==> src/rtl/ifetch_pkg.sv <==
// ifetch_pkg: shared types and constants for the instruction fetch unit
//   fetch_entry_t : {pc, instr} pair carried through the instruction queue
//   ifetch_pc_t   : 32-bit byte program counter
//   INSTR_BYTES   : byte stride between sequential instructions
package ifetch_pkg;
  localparam int INSTR_BYTES = 4;
  typedef logic [31:0] ifetch_pc_t;
  typedef struct packed {
    ifetch_pc_t  pc;
    logic [31:0] instr;
  } fetch_entry_t;
endpackage

==> src/rtl/program_memory_bus.sv <==
// program_memory_bus: word-read channel between fetch (consumer) and program memory
//   addr         : word index of the requested instruction
//   read_request : one read per asserted cycle
//   instr        : returned instruction word
//   data_valid   : instr is valid, a fixed latency after read_request
interface program_memory_bus;
  logic [31:0] addr;
  logic        read_request;
  logic [31:0] instr;
  logic        data_valid;
  modport CONSUMER (output addr, output read_request, input instr, input data_valid);
  modport PRODUCER (input addr, input read_request, output instr, output data_valid);
endinterface

==> src/rtl/fetch_fifo.sv <==
// fetch_fifo: synchronous queue of fetch entries with flush and same-cycle push/pop
//   clk_in/rst_n_in : clock, asynchronous active-low reset
//   flush_in        : empty the queue (wins over push/pop)
//   push_in/push_data_in : enqueue an entry
//   pop_in          : dequeue the head (only when count_out != 0)
//   head_out        : head entry, read straight from the storage registers
//   count_out       : current occupancy
module fetch_fifo
  import ifetch_pkg::*;
#(
  parameter int DEPTH = 4
) (
  input  logic                   clk_in,
  input  logic                   rst_n_in,
  input  logic                   flush_in,
  input  logic                   push_in,
  input  fetch_entry_t           push_data_in,
  input  logic                   pop_in,
  output fetch_entry_t           head_out,
  output logic [$clog2(DEPTH):0] count_out
);
  localparam int AW = $clog2(DEPTH);
  fetch_entry_t r_mem [DEPTH];
  logic [AW-1:0] r_wr, r_rd;
  logic [AW:0]   r_count;
  assign head_out  = r_mem[r_rd];
  assign count_out = r_count;
  always_ff @(posedge clk_in or negedge rst_n_in) begin
    if (!rst_n_in) begin
      for (int i = 0; i < DEPTH; i++) r_mem[i] <= '0;
      r_wr    <= '0;
      r_rd    <= '0;
      r_count <= '0;
    end else if (flush_in) begin
      r_wr    <= '0;
      r_rd    <= '0;
      r_count <= '0;
    end else begin
      if (push_in) begin
        r_mem[r_wr] <= push_data_in;
        r_wr        <= r_wr + AW'(1);
      end
      if (pop_in) r_rd <= r_rd + AW'(1);
      r_count <= r_count + (AW+1)'(push_in) - (AW+1)'(pop_in);
    end
  end
endmodule

==> src/rtl/instruction_fetch.sv <==
// instruction_fetch: PC sequencing, credit-limited program memory reads, decode queue
//   clk_in/rst_n_in   : clock, asynchronous active-low reset
//   mem               : program_memory_bus consumer (addr/read_request out, instr/data_valid in)
//   redirect_valid_in : flush everything and restart fetch at redirect_pc_in
//   redirect_pc_in    : new byte PC (low two bits ignored)
//   instr_out/pc_out  : instruction at queue head and its byte PC
//   valid_out/ready_in: decode handshake
// Optional: define IFETCH_BYPASS_EN to forward a response straight to decode when
// the queue is empty and decode is ready, saving one cycle of latency.
module instruction_fetch
  import ifetch_pkg::*;
#(
  parameter logic [31:0] RESET_PC    = 32'h0000_0000,
  parameter int          FIFO_DEPTH  = 4,
  parameter int          MEM_LATENCY = 2
) (
  input  logic                       clk_in,
  input  logic                       rst_n_in,
  program_memory_bus.CONSUMER        mem,
  input  logic                       redirect_valid_in,
  input  logic [31:0]                redirect_pc_in,
  output logic [31:0]                instr_out,
  output logic [31:0]                pc_out,
  output logic                       valid_out,
  input  logic                       ready_in
);
  localparam int FW = $clog2(FIFO_DEPTH) + 1;
  localparam int CW = $clog2(FIFO_DEPTH + MEM_LATENCY + 2);
  logic                   r_req;
  ifetch_pc_t             r_req_pc, r_pc;
  logic [MEM_LATENCY-1:0] r_live;
  ifetch_pc_t             r_tpc [MEM_LATENCY];
  logic [FW-1:0]          w_count;
  fetch_entry_t           w_head, w_resp;
  logic                   w_resp_live, w_bypass, w_fifo_valid, w_pop, w_push, w_issue;
  ifetch_pc_t             w_target, w_fetch_pc;
  logic [CW-1:0]          w_inflight, w_outstanding;
  assign w_target     = redirect_pc_in & ~ifetch_pc_t'(INSTR_BYTES - 1);
  assign w_fetch_pc   = redirect_valid_in ? w_target : r_pc;
  assign w_resp_live  = mem.data_valid & r_live[MEM_LATENCY-1];
  assign w_resp       = '{pc: r_tpc[MEM_LATENCY-1], instr: mem.instr};
  assign w_fifo_valid = w_count != '0;
`ifdef IFETCH_BYPASS_EN
  assign w_bypass = w_resp_live & ~w_fifo_valid & ready_in & ~redirect_valid_in;
`else
  assign w_bypass = 1'b0;
`endif
  assign w_pop          = w_fifo_valid & ready_in & ~redirect_valid_in;
  assign w_push         = w_resp_live & ~redirect_valid_in & ~w_bypass;
  assign valid_out      = ~redirect_valid_in & (w_fifo_valid | w_bypass);
  assign instr_out      = w_bypass ? w_resp.instr : w_head.instr;
  assign pc_out         = w_bypass ? w_resp.pc : w_head.pc;
  assign mem.addr         = {2'b00, r_req_pc[31:2]};
  assign mem.read_request = r_req;
  // Outstanding = queued after this cycle's pop + request on the bus + live tracker
  // stages. A tail response moves from tracker to queue, so the sum is conserved and
  // keeping it below FIFO_DEPTH before issuing means the queue can never overflow.
  // A redirect always issues its target: everything older is being discarded.
  always_comb begin
    w_inflight = CW'(r_req);
    for (int i = 0; i < MEM_LATENCY; i++) w_inflight = w_inflight + CW'(r_live[i]);
    w_outstanding = CW'(w_count) - CW'(w_pop | w_bypass) + w_inflight;
    w_issue       = redirect_valid_in | (w_outstanding < CW'(FIFO_DEPTH));
  end
  // r_req_pc is the registered bus request; r_pc is the next sequential PC to issue.
  // The tracker follows the bus request so its tail lines up with data_valid.
  always_ff @(posedge clk_in or negedge rst_n_in) begin
    if (!rst_n_in) begin
      r_req    <= 1'b0;
      r_req_pc <= RESET_PC;
      r_pc     <= RESET_PC;
      r_live   <= '0;
      for (int i = 0; i < MEM_LATENCY; i++) r_tpc[i] <= '0;
    end else begin
      r_req <= w_issue;
      if (w_issue) begin
        r_req_pc <= w_fetch_pc;
        r_pc     <= w_fetch_pc + ifetch_pc_t'(INSTR_BYTES);
      end
      r_live[0] <= r_req & ~redirect_valid_in;
      r_tpc[0]  <= r_req_pc;
      for (int i = 1; i < MEM_LATENCY; i++) begin
        r_live[i] <= r_live[i-1] & ~redirect_valid_in;
        r_tpc[i]  <= r_tpc[i-1];
      end
    end
  end
  fetch_fifo #(.DEPTH(FIFO_DEPTH)) u_fifo (
    .clk_in       (clk_in),
    .rst_n_in     (rst_n_in),
    .flush_in     (redirect_valid_in),
    .push_in      (w_push),
    .push_data_in (w_resp),
    .pop_in       (w_pop),
    .head_out     (w_head),
    .count_out    (w_count)
  );
endmodule

==> src/flat_wrapper.sv <==
// flat-port wrapper written by rule: the top's interface ports become plain ports
module instruction_fetch_flat import ifetch_pkg::*;
#(
  parameter logic [31:0] RESET_PC    = 32'h0000_0000,
  parameter int          FIFO_DEPTH  = 4,
  parameter int          MEM_LATENCY = 2
)
  (clk_in, rst_n_in, redirect_valid_in, redirect_pc_in, instr_out, pc_out, valid_out, ready_in, mem_addr, mem_read_request, mem_instr, mem_data_valid);
  program_memory_bus mem_i ();
  input  logic clk_in;
  input  logic rst_n_in;
  input  logic redirect_valid_in;
  input  logic [31:0] redirect_pc_in;
  output logic [31:0] instr_out;
  output logic [31:0] pc_out;
  output logic valid_out;
  input  logic ready_in;
  output wire logic [$bits(mem_i.addr)-1:0] mem_addr;
  output wire logic [$bits(mem_i.read_request)-1:0] mem_read_request;
  input wire logic [$bits(mem_i.instr)-1:0] mem_instr;
  input wire logic [$bits(mem_i.data_valid)-1:0] mem_data_valid;
  assign mem_addr = mem_i.addr;
  assign mem_read_request = mem_i.read_request;
  assign mem_i.instr = mem_instr;
  assign mem_i.data_valid = mem_data_valid;
  instruction_fetch #(.RESET_PC(RESET_PC), .FIFO_DEPTH(FIFO_DEPTH), .MEM_LATENCY(MEM_LATENCY)) u_core (.clk_in(clk_in), .rst_n_in(rst_n_in), .mem(mem_i), .redirect_valid_in(redirect_valid_in), .redirect_pc_in(redirect_pc_in), .instr_out(instr_out), .pc_out(pc_out), .valid_out(valid_out), .ready_in(ready_in));
endmodule
==> config.mk <==
export PLATFORM = asap7
export DESIGN_NAME = instruction_fetch_flat
export DESIGN_NICKNAME = d
export VERILOG_FILES = /design/src/rtl/ifetch_pkg.sv /design/src/rtl/program_memory_bus.sv /design/src/rtl/fetch_fifo.sv /design/src/rtl/instruction_fetch.sv /design/src/flat_wrapper.sv
export SDC_FILE = /design/constraint.sdc
export NUM_CORES = 1
export LEC_CHECK = 0
export BUFFER_PORTS_ARGS = -buffer_cell BUFx2_ASAP7_75t_R
export CAP_MARGIN = 20
export CORE_MARGIN = 1
export CORE_UTILIZATION = 55
export CORNER = WC
export CTS_BUF_LIST = BUFx4_ASAP7_75t_R BUFx8_ASAP7_75t_R
export DETAILED_ROUTE_END_ITERATION = 16
export GPL_ROUTABILITY_DRIVEN = 0
export PLACE_DENSITY = 0.78
export SLEW_MARGIN = 20
export SYNTH_ARGS = -nofsm -noshare
export SYNTH_HDL_FRONTEND = slang
export SYNTH_SLANG_ARGS = --single-unit
==> constraint.sdc <==
# times in ps, capacitances in fF
create_clock -name clk_in -period 1105 [get_ports clk_in]
set_input_delay 55.25 -clock clk_in [delete_from_list [all_inputs] [get_ports clk_in]]
set_output_delay 55.25 -clock clk_in [all_outputs]
set_load 2 [all_outputs]
==> metrics.txt, run 1 <==
# TYPE chip_impl_metric gauge
chip_impl_metric{name="synthDominantCellAreaShare",unit="%"} 52.73
chip_impl_metric{name="top_level_pins",unit=""} 167
chip_impl_info{name="tritoncts",value="done"} 1
chip_impl_metric{name="mappedNetlistArea",unit="sq um"} 271.8
chip_impl_info{name="ys_top_cells_by_area",value="DFFASRHQNx1_ASAP7_75t_R (53%), AO21x1_ASAP7_75t_R (8.3%), AND2x2_ASAP7_75t_R (5.6%), AOI21x1_ASAP7_75t_R (4.3%), NOR2x1_ASAP7_75t_R (4.1%)"} 1
chip_impl_info{name="hold_path.class",value="in2reg"} 1
chip_impl_metric{name="grtUsageTotal",unit="%"} 11.28
chip_impl_info{name="timing.critical_path.from",value="u_core.u_fifo.count_out[1]$_DFF_PN0_"} 1
chip_impl_metric{name="tightest_slew",unit="ps"} 247.2
chip_impl_metric{name="htree_num_levels",unit=""} 2
chip_impl_metric{name="via_per_inst",unit=""} 7.041
chip_impl_metric{name="cp_data_arrival_time",unit="ps"} 984
chip_impl_metric{name="io_buffer_count",unit=""} 160
chip_impl_metric{name="clock_sinks",unit=""} 378
chip_impl_metric{name="globalRoute.totalOverflow",unit=""} 0
chip_impl_metric{name="final_antenna_net_count",unit=""} 0
chip_impl_info{name="mostFrequentLayoutCells",value="DFFASRHQNx1_ASAP7_75t_R (378), TIEHIx1_ASAP7_75t_R (378), AO21x1_ASAP7_75t_R (258)"} 1
chip_impl_metric{name="critical_path_peak_fanout",unit=""} 28
chip_impl_metric{name="cap_viol_max_count",unit=""} 0
chip_impl_metric{name="grt_start_max_net_pins",unit=""} 95
chip_impl_metric{name="m4WireLength",unit="um"} 643
chip_impl_metric{name="syn_inst",unit=""} 1827
chip_impl_metric{name="max_clock_freq",unit="MHz"} 1147
chip_impl_metric{name="syn-mean-instance-area",unit="sq um"} 0.1488
chip_impl_metric{name="routed-wl-m3",unit="um"} 2737
chip_impl_metric{name="grt_first_pass_wirelength",unit="um"} 8704
chip_impl_metric{name="fp.dieW",unit="um"} 24.23
chip_impl_info{name="run_status",value="finished, final reports clean"} 1
chip_impl_metric{name="initial_utilization",unit="%"} 55.31
chip_impl_metric{name="synth.yosys.seq_area_share",unit="%"} 52.73
chip_impl_metric{name="power.density",unit="nW/um^2"} 3618
chip_impl_metric{name="cell_area_placed",unit="sq um"} 298.2
chip_impl_metric{name="route.detailed.drc",unit=""} 0
chip_impl_metric{name="synthesis.yosys.warnings",unit=""} 1
chip_impl_metric{name="drt_first_iter_violations",unit=""} 439
chip_impl_metric{name="worst-endpoint-required",unit="ps"} 1218
chip_impl_metric{name="postCtsSetupBuffers",unit=""} 0
chip_impl_metric{name="drtPass1Iterations",unit=""} 3
chip_impl_metric{name="synthToLayoutAreaGrowth",unit="%"} 18.08
chip_impl_metric{name="hold_violations",unit=""} 0
chip_impl_metric{name="final.min_clock_period",unit="ps"} 871.6
chip_impl_info{name="netlist.top_cell.by_area",value="DFFASRHQNx1_ASAP7_75t_R"} 1
chip_impl_metric{name="die_span_y",unit="um"} 24.23
chip_impl_metric{name="grt_pass1_vias",unit=""} 16809
chip_impl_metric{name="max-clock-path-buffers",unit=""} 3
chip_impl_metric{name="ir_drop",unit="uV"} 1702
chip_impl_metric{name="m2_length",unit="um"} 1975
chip_impl_metric{name="post-dp-hpwl",unit="um"} 3387
chip_impl_metric{name="clock_skew_after_layout",unit="ps"} 10.21
chip_impl_metric{name="route.final.wire_length",unit="um"} 5483
chip_impl_metric{name="die_area",unit="sq um"} 587.0
chip_impl_metric{name="coreArea",unit="sq um"} 491.4
chip_impl_metric{name="setup_total_negative_slack",unit="ps"} 0
chip_impl_info{name="launch_point_of_the_worst_reg_to_reg_path",value="u_core.u_fifo.count_out[1]$_DFF_PN0_"} 1
chip_impl_metric{name="final_min_period_over_clock_period",unit="%"} 78.88
chip_impl_metric{name="final_net_count",unit=""} 2484
chip_impl_metric{name="insertion_delay",unit="ps"} 125
chip_impl_info{name="critical_setup_path_class",value="reg2reg"} 1
chip_impl_info{name="startpoint_type",value="flop"} 1
chip_impl_metric{name="stdcell_area",unit="sq um"} 320.9
chip_impl_metric{name="ys_async_sr_fraction",unit="%"} 100.0
chip_impl_metric{name="hold_slack",unit="ps"} 8.077
chip_impl_metric{name="ys_ff_latch",unit=""} 378
chip_impl_metric{name="slew-limit-headroom",unit="%"} 22.75
chip_impl_metric{name="dr_total_vias",unit=""} 18391
chip_impl_metric{name="final-max-slew-violation-count",unit=""} 0
chip_impl_info{name="synth_top_flop_cell",value="DFFASRHQNx1_ASAP7_75t_R"} 1
chip_impl_metric{name="cts_inserted_buffers",unit=""} 46
chip_impl_info{name="rsz0062_at_grt",value="no"} 1
chip_impl_metric{name="route.detailed.wl_per_inst",unit="um"} 2.099
chip_impl_info{name="cts_root_buf",value="BUFx8_ASAP7_75t_R"} 1
chip_impl_metric{name="n_antenna_cell",unit=""} 0
chip_impl_info{name="hold_path.startpoint",value="redirect_pc_in[2]"} 1
chip_impl_metric{name="placement_rows",unit=""} 82
chip_impl_metric{name="timing.reg2reg.worst_path_depth",unit=""} 12
chip_impl_metric{name="drive_above_1_share",unit="%"} 30.60
chip_impl_metric{name="finalSetupViolations",unit=""} 0
chip_impl_metric{name="whs_path_depth",unit=""} 5
chip_impl_metric{name="leakage",unit="uW"} 3.368
chip_impl_metric{name="synth.lib_cells_used.distinct",unit=""} 41
chip_impl_info{name="setup.worst_path.end_class",value="flop"} 1
chip_impl_metric{name="clk_pin_slew",unit="ps"} 22
-- power breakdown --
part	total, uW	internal (uW)	switching, uW
Combinational	405	196	207
Clock	267	156	111
Sequential	489	419	68.7
Total	1160	771	387
-- timing repair --
action,4_1_cts,5_1_grt
setup endpoints to repair,0,0
hold buffers,73,5
hold endpoints to repair,216,9
-- worst max-delay path: stages (launching register included) --
cell	delay, ps
DFFASRHQNx1_ASAP7_75t_R	131
AND3x2_ASAP7_75t_R	56
NOR3x1_ASAP7_75t_R	50
XNOR2x2_ASAP7_75t_R	72
FAx1_ASAP7_75t_R	78
OR3x1_ASAP7_75t_R	60
AO31x2_ASAP7_75t_R	34
XNOR2x2_ASAP7_75t_R	105
NOR2x2_ASAP7_75t_R	46
BUFx3_ASAP7_75t_R	70
BUFx12f_ASAP7_75t_R	53
AO32x1_ASAP7_75t_R	50
OR3x1_ASAP7_75t_R	46
-- layer usage --
layer,GRT usage (%),vias up,share of wire [%]
M3,22.92,1221,50
M1,-,6753,-
M6,0,0,0
M5,1.799,0,2.3
M2,28.00,10281,36
M4,2.806,136,12
M7,0,-,0
-- per-stage QoR --
stage | total power, uW | setup slack, ps | utilization, % | std cells
after floorplan | 779.1 | 370.0 | - | 2207
after global placement | 878.4 | 233.4 | 60.52 | 2429
after detailed placement | 887.0 | 244.2 | 60.68 | 2433
after CTS | 1155 | 237.3 | 64.26 | 2589
after global routing | 1202 | 206.4 | 65.31 | 2612
final | 1161 | 233.4 | 65.31 | 2612
-- registers in the layout, indices dropped and copies added, names as in the netlist --
| register | count |
|---|---|
| u_core.u_fifo.r_rd | 2 |
| u_core.u_fifo.count_out | 3 |
| u_core.r_req_pc | 30 |
| u_core.r_pc | 30 |
| u_core.mem.read_request | 1 |
| u_core.r_tpc | 60 |
| u_core.u_fifo.r_wr | 2 |
| u_core.u_fifo.r_mem | 248 |
| u_core.r_live | 2 |
-- final cells by class --
type	instances	area [sq um]
fillers	2480	170.5
tie cells	382	16.71
well taps	164	4.782
clock buffers	71	11.40
flip-flops and latches	378	143.3
repair buffers	282	25.35
clock inverters	12	0.7727
inverters	182	8.034
multi-input cells	1141	110.6
-- worst paths after layout --
check                                                   end  slack [ps]
worst min-delay path             u_core.r_pc[2]$_DFFE_PN0P_           8
worst min register to register    u_core.r_tpc[3]$_DFF_PN0_          59
min in group asynchronous        u_core.r_tpc[62]$_DFF_PN0_          14
max in group asynchronous        u_core.r_tpc[44]$_DFF_PN0_         887
worst max-delay path            u_core.r_pc[24]$_DFFE_PN0P_         233
worst max register to register  u_core.r_pc[24]$_DFFE_PN0P_         233
-- synthesized netlist by cell type (all sizes together), types with 13 or more instances --
library cell    n
AO21          259
OA211          69
NAND2         123
AOI21         101
XNOR2          13
OR3            45
OA21           72
OR2            36
AND2          175
DFFASRHQN     378
NOR2          128
INV           182
AND3           32
BUF           124
OAI21          47
-- kinds of logic after synthesis --
family          count (synthesis)  synth area share (%)
simple gates                  558                 18.26
buf+inv                       306                 6.561
flops                         378                 52.73
fa+ha+maj                       2                0.1502
other cells                     2               0.03219
compound gates                561                 21.09
xor+xnor                       20                 1.180
Note: power is estimated with default switching activity, not from simulation.
==> inputs of run 2 (changes only) <==
clock period = 850 ps   (was 1105 ps; I/O delays follow)
==> run 2 against run 1 <==
  * Sequential power up 30%
  * Critical path type unchanged
  * Combinational power increased by 29%
  * Sequential share of layout area barely moved
  * Clock skew down 2.4 ps
  * Critical path depth down 1
  * Via count is 1.4% higher
  * Final cell count rose by 0.88%
  * Maximum frequency rose by 9.7%
==> metrics.txt, run 2 (same netlist as run 1, synthesis figures left out) <==
# TYPE chip_impl_metric gauge
chip_impl_info{name="run_status",value="finished, final reports clean"} 1
chip_impl_info{name="critical_setup_path_class",value="reg2reg"} 1
chip_impl_metric{name="cell_area_placed",unit="sq um"} 298.9
chip_impl_info{name="largest_registers",value="u_core.u_fifo.r_mem: 248 flops, u_core.r_tpc: 60 flops"} 1
chip_impl_metric{name="globalRoute.totalOverflow",unit=""} 0
chip_impl_metric{name="die_span_y",unit="um"} 24.23
chip_impl_metric{name="final.min_clock_period",unit="ps"} 794.7
chip_impl_info{name="worstReg2RegEnd",value="u_core.r_pc[24]$_DFFE_PN0P_"} 1
chip_impl_metric{name="drive_above_1_share",unit="%"} 31.24
chip_impl_info{name="largest_register",value="u_core.u_fifo.r_mem"} 1
chip_impl_info{name="rsz0062_at_grt",value="no"} 1
chip_impl_metric{name="post-dp-hpwl",unit="um"} 3419
chip_impl_metric{name="worst-endpoint-required",unit="ps"} 940
chip_impl_info{name="routed.top_layer",value="M5"} 1
chip_impl_metric{name="setup_total_negative_slack",unit="ps"} 0
chip_impl_metric{name="stdcell_area",unit="sq um"} 321.0
chip_impl_metric{name="coreArea",unit="sq um"} 491.4
chip_impl_metric{name="grt_pass1_vias",unit=""} 16949
chip_impl_metric{name="final-max-slew-violation-count",unit=""} 0
chip_impl_metric{name="fillcell_total",unit=""} 2472
chip_impl_metric{name="ir_drop",unit="uV"} 2106
chip_impl_info{name="worstSetupEndpoint",value="u_core.r_pc[24]$_DFFE_PN0P_"} 1
chip_impl_metric{name="top_level_pins",unit=""} 167
chip_impl_metric{name="placement_rows",unit=""} 82
chip_impl_metric{name="route.final.wire_length",unit="um"} 5575
chip_impl_info{name="setup.worst_path.end_class",value="flop"} 1
chip_impl_metric{name="clock_skew_after_layout",unit="ps"} 7.861
chip_impl_metric{name="route.detailed.wl_per_inst",unit="um"} 2.116
chip_impl_metric{name="dr_total_vias",unit=""} 18645
chip_impl_info{name="launch_point_of_the_worst_reg_to_reg_path",value="u_core.u_fifo.count_out[0]$_DFF_PN0_"} 1
chip_impl_metric{name="drt_first_iter_violations",unit=""} 533
chip_impl_metric{name="grt_first_pass_wirelength",unit="um"} 8765
chip_impl_metric{name="max_clock_freq",unit="MHz"} 1258
chip_impl_metric{name="clk_pin_slew",unit="ps"} 22
chip_impl_metric{name="max-clock-path-buffers",unit=""} 3
chip_impl_metric{name="synthToLayoutAreaGrowth",unit="%"} 18.13
chip_impl_info{name="timing.critical_path.from",value="u_core.u_fifo.count_out[0]$_DFF_PN0_"} 1
chip_impl_metric{name="route.detailed.drc",unit=""} 0
chip_impl_metric{name="hold_violations",unit=""} 0
chip_impl_metric{name="final_net_count",unit=""} 2512
chip_impl_metric{name="power.density",unit="nW/um^2"} 4681
chip_impl_metric{name="via_per_inst",unit=""} 7.076
chip_impl_metric{name="postCtsSetupBuffers",unit=""} 0
chip_impl_metric{name="die_area",unit="sq um"} 587.0
chip_impl_metric{name="holdBufCountCts",unit=""} 89
chip_impl_info{name="cts_root_buf",value="BUFx8_ASAP7_75t_R"} 1
chip_impl_metric{name="leakage",unit="uW"} 3.317
chip_impl_metric{name="grt_start_max_net_pins",unit=""} 103
chip_impl_metric{name="grtUsageTotal",unit="%"} 11.36
chip_impl_info{name="startpoint_type",value="flop"} 1
chip_impl_metric{name="routed-wl-m3",unit="um"} 2730
chip_impl_metric{name="cap_viol_max_count",unit=""} 0
chip_impl_metric{name="final_min_period_over_clock_period",unit="%"} 93.49
chip_impl_info{name="hold_path.class",value="in2reg"} 1
chip_impl_metric{name="cts_inserted_buffers",unit=""} 46
chip_impl_info{name="tritoncts",value="done"} 1
chip_impl_metric{name="fp.dieW",unit="um"} 24.23
chip_impl_metric{name="insertion_delay",unit="ps"} 123
chip_impl_metric{name="htree_num_levels",unit=""} 2
chip_impl_metric{name="tightest_slew",unit="ps"} 261.3
chip_impl_metric{name="largest_register_ffs",unit=""} 248
chip_impl_metric{name="regToRegSetupSlack",unit="ps"} 55
chip_impl_metric{name="timing.reg2reg.worst_path_depth",unit=""} 11
chip_impl_metric{name="finalSetupViolations",unit=""} 0
chip_impl_metric{name="io_buffer_count",unit=""} 160
chip_impl_metric{name="final_antenna_net_count",unit=""} 0
chip_impl_metric{name="m2_length",unit="um"} 2048
chip_impl_metric{name="n_antenna_cell",unit=""} 0
chip_impl_info{name="mostFrequentLayoutCells",value="DFFASRHQNx1_ASAP7_75t_R (378), TIEHIx1_ASAP7_75t_R (378), BUFx2_ASAP7_75t_R (278)"} 1
chip_impl_metric{name="drtPass1Iterations",unit=""} 4
chip_impl_metric{name="initial_utilization",unit="%"} 55.31
chip_impl_metric{name="cp_data_arrival_time",unit="ps"} 884
chip_impl_metric{name="m4WireLength",unit="um"} 663
chip_impl_metric{name="critical_path_peak_fanout",unit=""} 62
chip_impl_metric{name="slew-limit-headroom",unit="%"} 18.34
chip_impl_metric{name="clock_sinks",unit=""} 378
==> run 2: changes by cell type in the layout (fill, tap and decap cells not counted), sizes merged <==
cell | previous run | this run
INV | 194 | 185
BUF | 353 | 385
==> run 2: how the worst min path moves through the flow <==
stage	slack [ps]	start	to	cells past startpoint
3_5_place_dp	68	u_core.r_tpc[39]$_DFF_PN0_	u_core.r_tpc[7]$_DFF_PN0_	1
5_1_grt	0.1	mem_instr[19]	u_core.u_fifo.r_mem[211]$_DFFE_PN0P_	4
3_3_place_gp	68	u_core.r_tpc[34]$_DFF_PN0_	u_core.r_tpc[2]$_DFF_PN0_	1
2_1_floorplan	14	rst_n_in	u_core.mem.read_request$_DFF_PN0_	0
6_report	6	redirect_pc_in[20]	u_core.r_req_pc[20]$_DFFE_PN0P_	4
4_1_cts	0.1	mem_instr[21]	u_core.u_fifo.r_mem[213]$_DFFE_PN0P_	4
==> run 2: per-stage QoR <==
stage	cells	power [uW]	setup WS [ps]	util (%)	hold slack, ps
final	2635	1503	55.29	65.33	5.994
after global placement	2436	1142	91.17	60.68	67.93
after CTS	2607	1500	64.06	64.60	0.09516
after global routing	2635	1554	46.34	65.33	0.1275
after floorplan	2207	1012	127.7	-	14.25
after detailed placement	2440	1152	72.37	60.84	67.79
==> run 2: power by group <==
group          switching (uW)  internal, uW
registers                87.7           545
logic                     270           250
clock network             141           205
==> run 2: area by class of cell <==
class	instances	area (sq um)	area share, %
Sequential cell	378	143.3	44.63
Multi-Input combinational cell	1141	110.6	34.44
Timing Repair Buffer	310	25.73	8.016
Tie cell	382	16.71	5.205
Clock buffer	75	11.74	3.656
Inverter	182	8.034	2.502
Tap cell	164	4.782	1.490
Clock inverter	3	0.1895	0.05904
==> run 2: routing by layer <==
layer / up-vias / track usage (%)
M1: 6804 / -
M2: 10457 / 28.57
M3: 1240 / 22.67
M4: 144 / 2.905
M5: 0 / 1.916
M6: 0 / 0
M7: - / 0
==> run 2: critical path, stage by stage, from the launching register on <==
cell                     delay, ps
DFFASRHQNx1_ASAP7_75t_R        122
AND3x2_ASAP7_75t_R              56
NOR3x1_ASAP7_75t_R              52
XNOR2x2_ASAP7_75t_R             70
FAx1_ASAP7_75t_R                88
OR3x1_ASAP7_75t_R               62
AO31x2_ASAP7_75t_R              34
XNOR2x2_ASAP7_75t_R             47
NOR2x2_ASAP7_75t_R              21
BUFx5_ASAP7_75t_R               97
AO32x1_ASAP7_75t_R              70
OR3x1_ASAP7_75t_R               27
==> inputs of run 3 (changes only) <==
ABC_AREA = 1   (was not set)
BUFFER_PORTS_ARGS = -buffer_cell BUFx4_ASAP7_75t_R   (was -buffer_cell BUFx2_ASAP7_75t_R)
==> run 3 against run 2 <==
  * Final area shrank 1.6%
  * Count of clock-buffer cells in the layout shrank 5
  * Non-clock buffer count shrank 35
  * Clock power shrank 3%
  * Combinational power grew 28%
  * First-iteration DRC count shrank 21%
  * Critical path depth grew 3
  * Die area shrank 1.7%
  * Worst setup slack gained 37 ps
  * Global-route usage shrank 0.91 points
  * Via count shrank 7.0%
  * Maximum frequency grew 4.8%
  * Largest cell class unchanged
==> metrics.txt, run 3 <==
# TYPE chip_impl_metric gauge
chip_impl_info{name="run_status",value="finished, final reports clean"} 1
chip_impl_metric{name="die_span_y",unit="um"} 24.03
chip_impl_info{name="setup.worst_path.end_class",value="flop"} 1
chip_impl_metric{name="timing.critical_path.buf_inv",unit=""} 2
chip_impl_metric{name="top_level_pins",unit=""} 167
chip_impl_info{name="timing.critical_path.cells",value="NAND2x1, OAI21x1, NOR2x2, XOR2x2, FAx1, INVx1, AND3x1, AOI21x1, AOI21x1, AOI21x1, NAND2x2, BUFx5, NAND2x1, OAI21x1"} 1
chip_impl_metric{name="finalSetupViolations",unit=""} 0
chip_impl_metric{name="layout.area.seq",unit="sq um"} 143.3
chip_impl_metric{name="cts_inserted_buffers",unit=""} 46
chip_impl_info{name="synthMostInstantiatedCell",value="AO21x1_ASAP7_75t_R"} 1
chip_impl_metric{name="fillcell_total",unit=""} 2399
chip_impl_info{name="mostFrequentLayoutCells",value="AO21x1_ASAP7_75t_R (504), DFFASRHQNx1_ASAP7_75t_R (378), TIEHIx1_ASAP7_75t_R (378)"} 1
chip_impl_metric{name="synthesis.yosys.warnings",unit=""} 1
chip_impl_metric{name="dr_total_vias",unit=""} 17337
chip_impl_info{name="cpMaxStageDelayCell",value="DFFASRHQNx1_ASAP7_75t_R"} 1
chip_impl_metric{name="syn_inst",unit=""} 1774
chip_impl_metric{name="grt_start_max_net_pins",unit=""} 96
chip_impl_metric{name="post-dp-hpwl",unit="um"} 3130
chip_impl_info{name="critical_setup_path_class",value="reg2reg"} 1
chip_impl_metric{name="timing.critical_path.slowest_cell_delay",unit="ps"} 123
chip_impl_metric{name="clock_sinks",unit=""} 378
chip_impl_metric{name="die_area",unit="sq um"} 577.3
chip_impl_metric{name="final_antenna_net_count",unit=""} 0
chip_impl_metric{name="drtPass1Iterations",unit=""} 4
chip_impl_info{name="worstReg2RegEnd",value="u_core.r_pc[9]$_DFFE_PN0P_"} 1
chip_impl_metric{name="synth.yosys.seq_area_share",unit="%"} 53.69
chip_impl_metric{name="worst-endpoint-required",unit="ps"} 938
chip_impl_metric{name="ir_drop",unit="uV"} 3390
chip_impl_metric{name="setup_total_negative_slack",unit="ps"} 0
chip_impl_info{name="tritoncts",value="done"} 1
chip_impl_info{name="largest_register",value="u_core.u_fifo.r_mem"} 1
chip_impl_metric{name="final_min_period_over_clock_period",unit="%"} 89.19
chip_impl_info{name="path_delay_family",value="simple AND/OR/NAND/NOR gates"} 1
chip_impl_metric{name="drive_above_1_share",unit="%"} 17.88
chip_impl_metric{name="grt_pass1_vias",unit=""} 16294
chip_impl_metric{name="final-max-slew-violation-count",unit=""} 0
chip_impl_info{name="netlist.top_cell.by_area",value="DFFASRHQNx1_ASAP7_75t_R"} 1
chip_impl_metric{name="ys_ff_latch",unit=""} 378
chip_impl_metric{name="max-clock-path-buffers",unit=""} 3
chip_impl_metric{name="globalRoute.totalOverflow",unit=""} 0
chip_impl_metric{name="tightest_slew",unit="ps"} 267.3
chip_impl_metric{name="mappedNetlistArea",unit="sq um"} 266.9
chip_impl_metric{name="clock_skew_after_layout",unit="ps"} 7.668
chip_impl_info{name="cts_root_buf",value="BUFx8_ASAP7_75t_R"} 1
chip_impl_metric{name="cp_data_arrival_time",unit="ps"} 846
chip_impl_metric{name="critical_path_peak_fanout",unit=""} 16
chip_impl_info{name="rsz0062_at_grt",value="no"} 1
chip_impl_info{name="startpoint_type",value="flop"} 1
chip_impl_metric{name="largest_register_ffs",unit=""} 248
chip_impl_metric{name="via_per_inst",unit=""} 6.815
chip_impl_info{name="layout_commonest_cell",value="AO21x1_ASAP7_75t_R"} 1
chip_impl_metric{name="max_clock_freq",unit="MHz"} 1319
chip_impl_metric{name="initial_utilization",unit="%"} 55.53
chip_impl_metric{name="power.density",unit="nW/um^2"} 5283
chip_impl_metric{name="holdBufCountCts",unit=""} 76
chip_impl_metric{name="coreArea",unit="sq um"} 480.7
chip_impl_metric{name="total_power",unit="uW"} 1669
chip_impl_metric{name="final.min_clock_period",unit="ps"} 758.1
chip_impl_metric{name="route.detailed.wl_per_inst",unit="um"} 1.963
chip_impl_info{name="ys_top_cells_by_area",value="DFFASRHQNx1_ASAP7_75t_R (54%), AO21x1_ASAP7_75t_R (17%), NOR2x1_ASAP7_75t_R (9.1%), NAND2x1_ASAP7_75t_R (5.2%), OAI21x1_ASAP7_75t_R (3.7%)"} 1
chip_impl_metric{name="regToRegSetupSlack",unit="ps"} 92
chip_impl_metric{name="insertion_delay",unit="ps"} 122
chip_impl_metric{name="timing.reg2reg.worst_path_depth",unit=""} 14
chip_impl_metric{name="htree_num_levels",unit=""} 2
chip_impl_info{name="synth_top_flop_cell",value="DFFASRHQNx1_ASAP7_75t_R"} 1
chip_impl_metric{name="clk_pin_slew",unit="ps"} 22
chip_impl_metric{name="placement_rows",unit=""} 81
chip_impl_metric{name="drt_first_iter_violations",unit=""} 421
chip_impl_metric{name="final_net_count",unit=""} 2427
chip_impl_metric{name="route.detailed.drc",unit=""} 0
chip_impl_metric{name="leakage",unit="uW"} 2.992
chip_impl_info{name="synth_common_cells",value="AO21x1_ASAP7_75t_R (504), DFFASRHQNx1_ASAP7_75t_R (378), NOR2x1_ASAP7_75t_R (277)"} 1
chip_impl_metric{name="grtUsageTotal",unit="%"} 10.45
chip_impl_metric{name="cap_viol_max_count",unit=""} 0
chip_impl_metric{name="n_antenna_cell",unit=""} 0
chip_impl_info{name="launch_point_of_the_worst_reg_to_reg_path",value="u_core.u_fifo.count_out[1]$_DFF_PN0_"} 1
chip_impl_metric{name="postCtsSetupBuffers",unit=""} 0
chip_impl_metric{name="synthDominantCellAreaShare",unit="%"} 53.69
chip_impl_metric{name="syn-mean-instance-area",unit="sq um"} 0.1504
chip_impl_metric{name="io_buffer_count",unit=""} 160
chip_impl_info{name="hold_path.class",value="in2async"} 1
chip_impl_metric{name="slew-limit-headroom",unit="%"} 16.47
chip_impl_metric{name="fp.dieW",unit="um"} 24.03
chip_impl_metric{name="hold_violations",unit=""} 0
chip_impl_metric{name="route.final.wire_length",unit="um"} 4994
chip_impl_metric{name="ys_async_sr_fraction",unit="%"} 100.0
chip_impl_metric{name="grt_first_pass_wirelength",unit="um"} 8151
chip_impl_metric{name="multi_input_area",unit="sq um"} 106.8
chip_impl_info{name="crit_path_frequent_cell",value="AOI21x1_ASAP7_75t_R"} 1
chip_impl_metric{name="synthToLayoutAreaGrowth",unit="%"} 18.39
chip_impl_info{name="largest_registers",value="u_core.u_fifo.r_mem: 248 flops, u_core.r_tpc: 60 flops"} 1
chip_impl_metric{name="synth.lib_cells_used.distinct",unit=""} 34
==> run 3: how the worst max path moves through the flow <==
stage,slack [ps],end,cells after the start,startpoint
global placement,105,u_core.r_pc[10]$_DFFE_PN0P_,14,u_core.u_fifo.count_out[1]$_DFF_PN0_
floorplan,203,u_core.r_pc[10]$_DFFE_PN0P_,14,u_core.u_fifo.count_out[1]$_DFF_PN0_
global route,62,u_core.r_pc[31]$_DFFE_PN0P_,14,u_core.u_fifo.count_out[1]$_DFF_PN0_
finish,92,u_core.r_pc[9]$_DFFE_PN0P_,14,u_core.u_fifo.count_out[1]$_DFF_PN0_
CTS,94,u_core.r_pc[29]$_DFFE_PN0P_,14,u_core.u_fifo.count_out[1]$_DFF_PN0_
detailed placement,95,u_core.r_pc[9]$_DFFE_PN0P_,14,u_core.u_fifo.count_out[1]$_DFF_PN0_
==> run 3: cells by family after synthesis <==
logic type	Yosys count	synth area share, %
AO/OA/AOI/OAI	606	20.96
XOR/XNOR	25	1.519
adder cells (fa/ha/maj)	2	0.1530
buffers and inverters	260	6.250
flip-flops	378	53.69
other	2	0.03278
AND/OR/NAND/NOR	501	17.40
==> run 3: metal layers <==
metal	vias to the layer above	global-route usage, %	wire, um
M7	-	0	0
M6	0	0	1
M5	2	2.037	128
M4	147	2.548	587
M3	1105	20.95	2461
M2	9599	26.08	1815
M1	6484	-	-
==> run 3: report_power, final <==
group / switching [uW] / internal (uW) / leakage, uW
combinational: 334 / 332 / 1.77
sequential: 81.7 / 581 / 1.01
clock: 138 / 199 / 0.213
==> run 3: worst register-to-register path, delay by kind of cell (launching register included) <==
kind                     cells  stage delay (ps)
adder cells (fa/ha/maj)      1               59
AND/OR/NAND/NOR              5              224
XOR/XNOR                     1               61
buffers and inverters        2              111
flip-flops                   1              123
AO/OA/AOI/OAI                5              147
==> run 3: final cells by class <==
type / instances / area share, %
clock buffers: 70 / 3.576
clock inverters: 4 / 0.08306
inverters: 139 / 1.957
flip-flops and latches: 378 / 45.35
well taps: 162 / 1.495
multi-input cells: 1134 / 33.81
repair buffers: 275 / 8.440
tie cells: 382 / 5.288
==> run 3: metrics by stage <==
stage          cell area (sq um)  util (%)  hold WS [ps]  std cells  setup slack (ps)
3_3_place_gp               297.6     61.92         54.88       2387             105.1
6_report                   316.0     65.74         3.833       2544             91.86
5_1_grt                    316.0     65.74        0.9791       2544             61.83
2_1_floorplan              283.5         -         14.25       2154             203.3
4_1_cts                    314.8     65.50       0.03961       2537             93.69
3_5_place_dp               297.6     61.92         54.37       2387             95.50
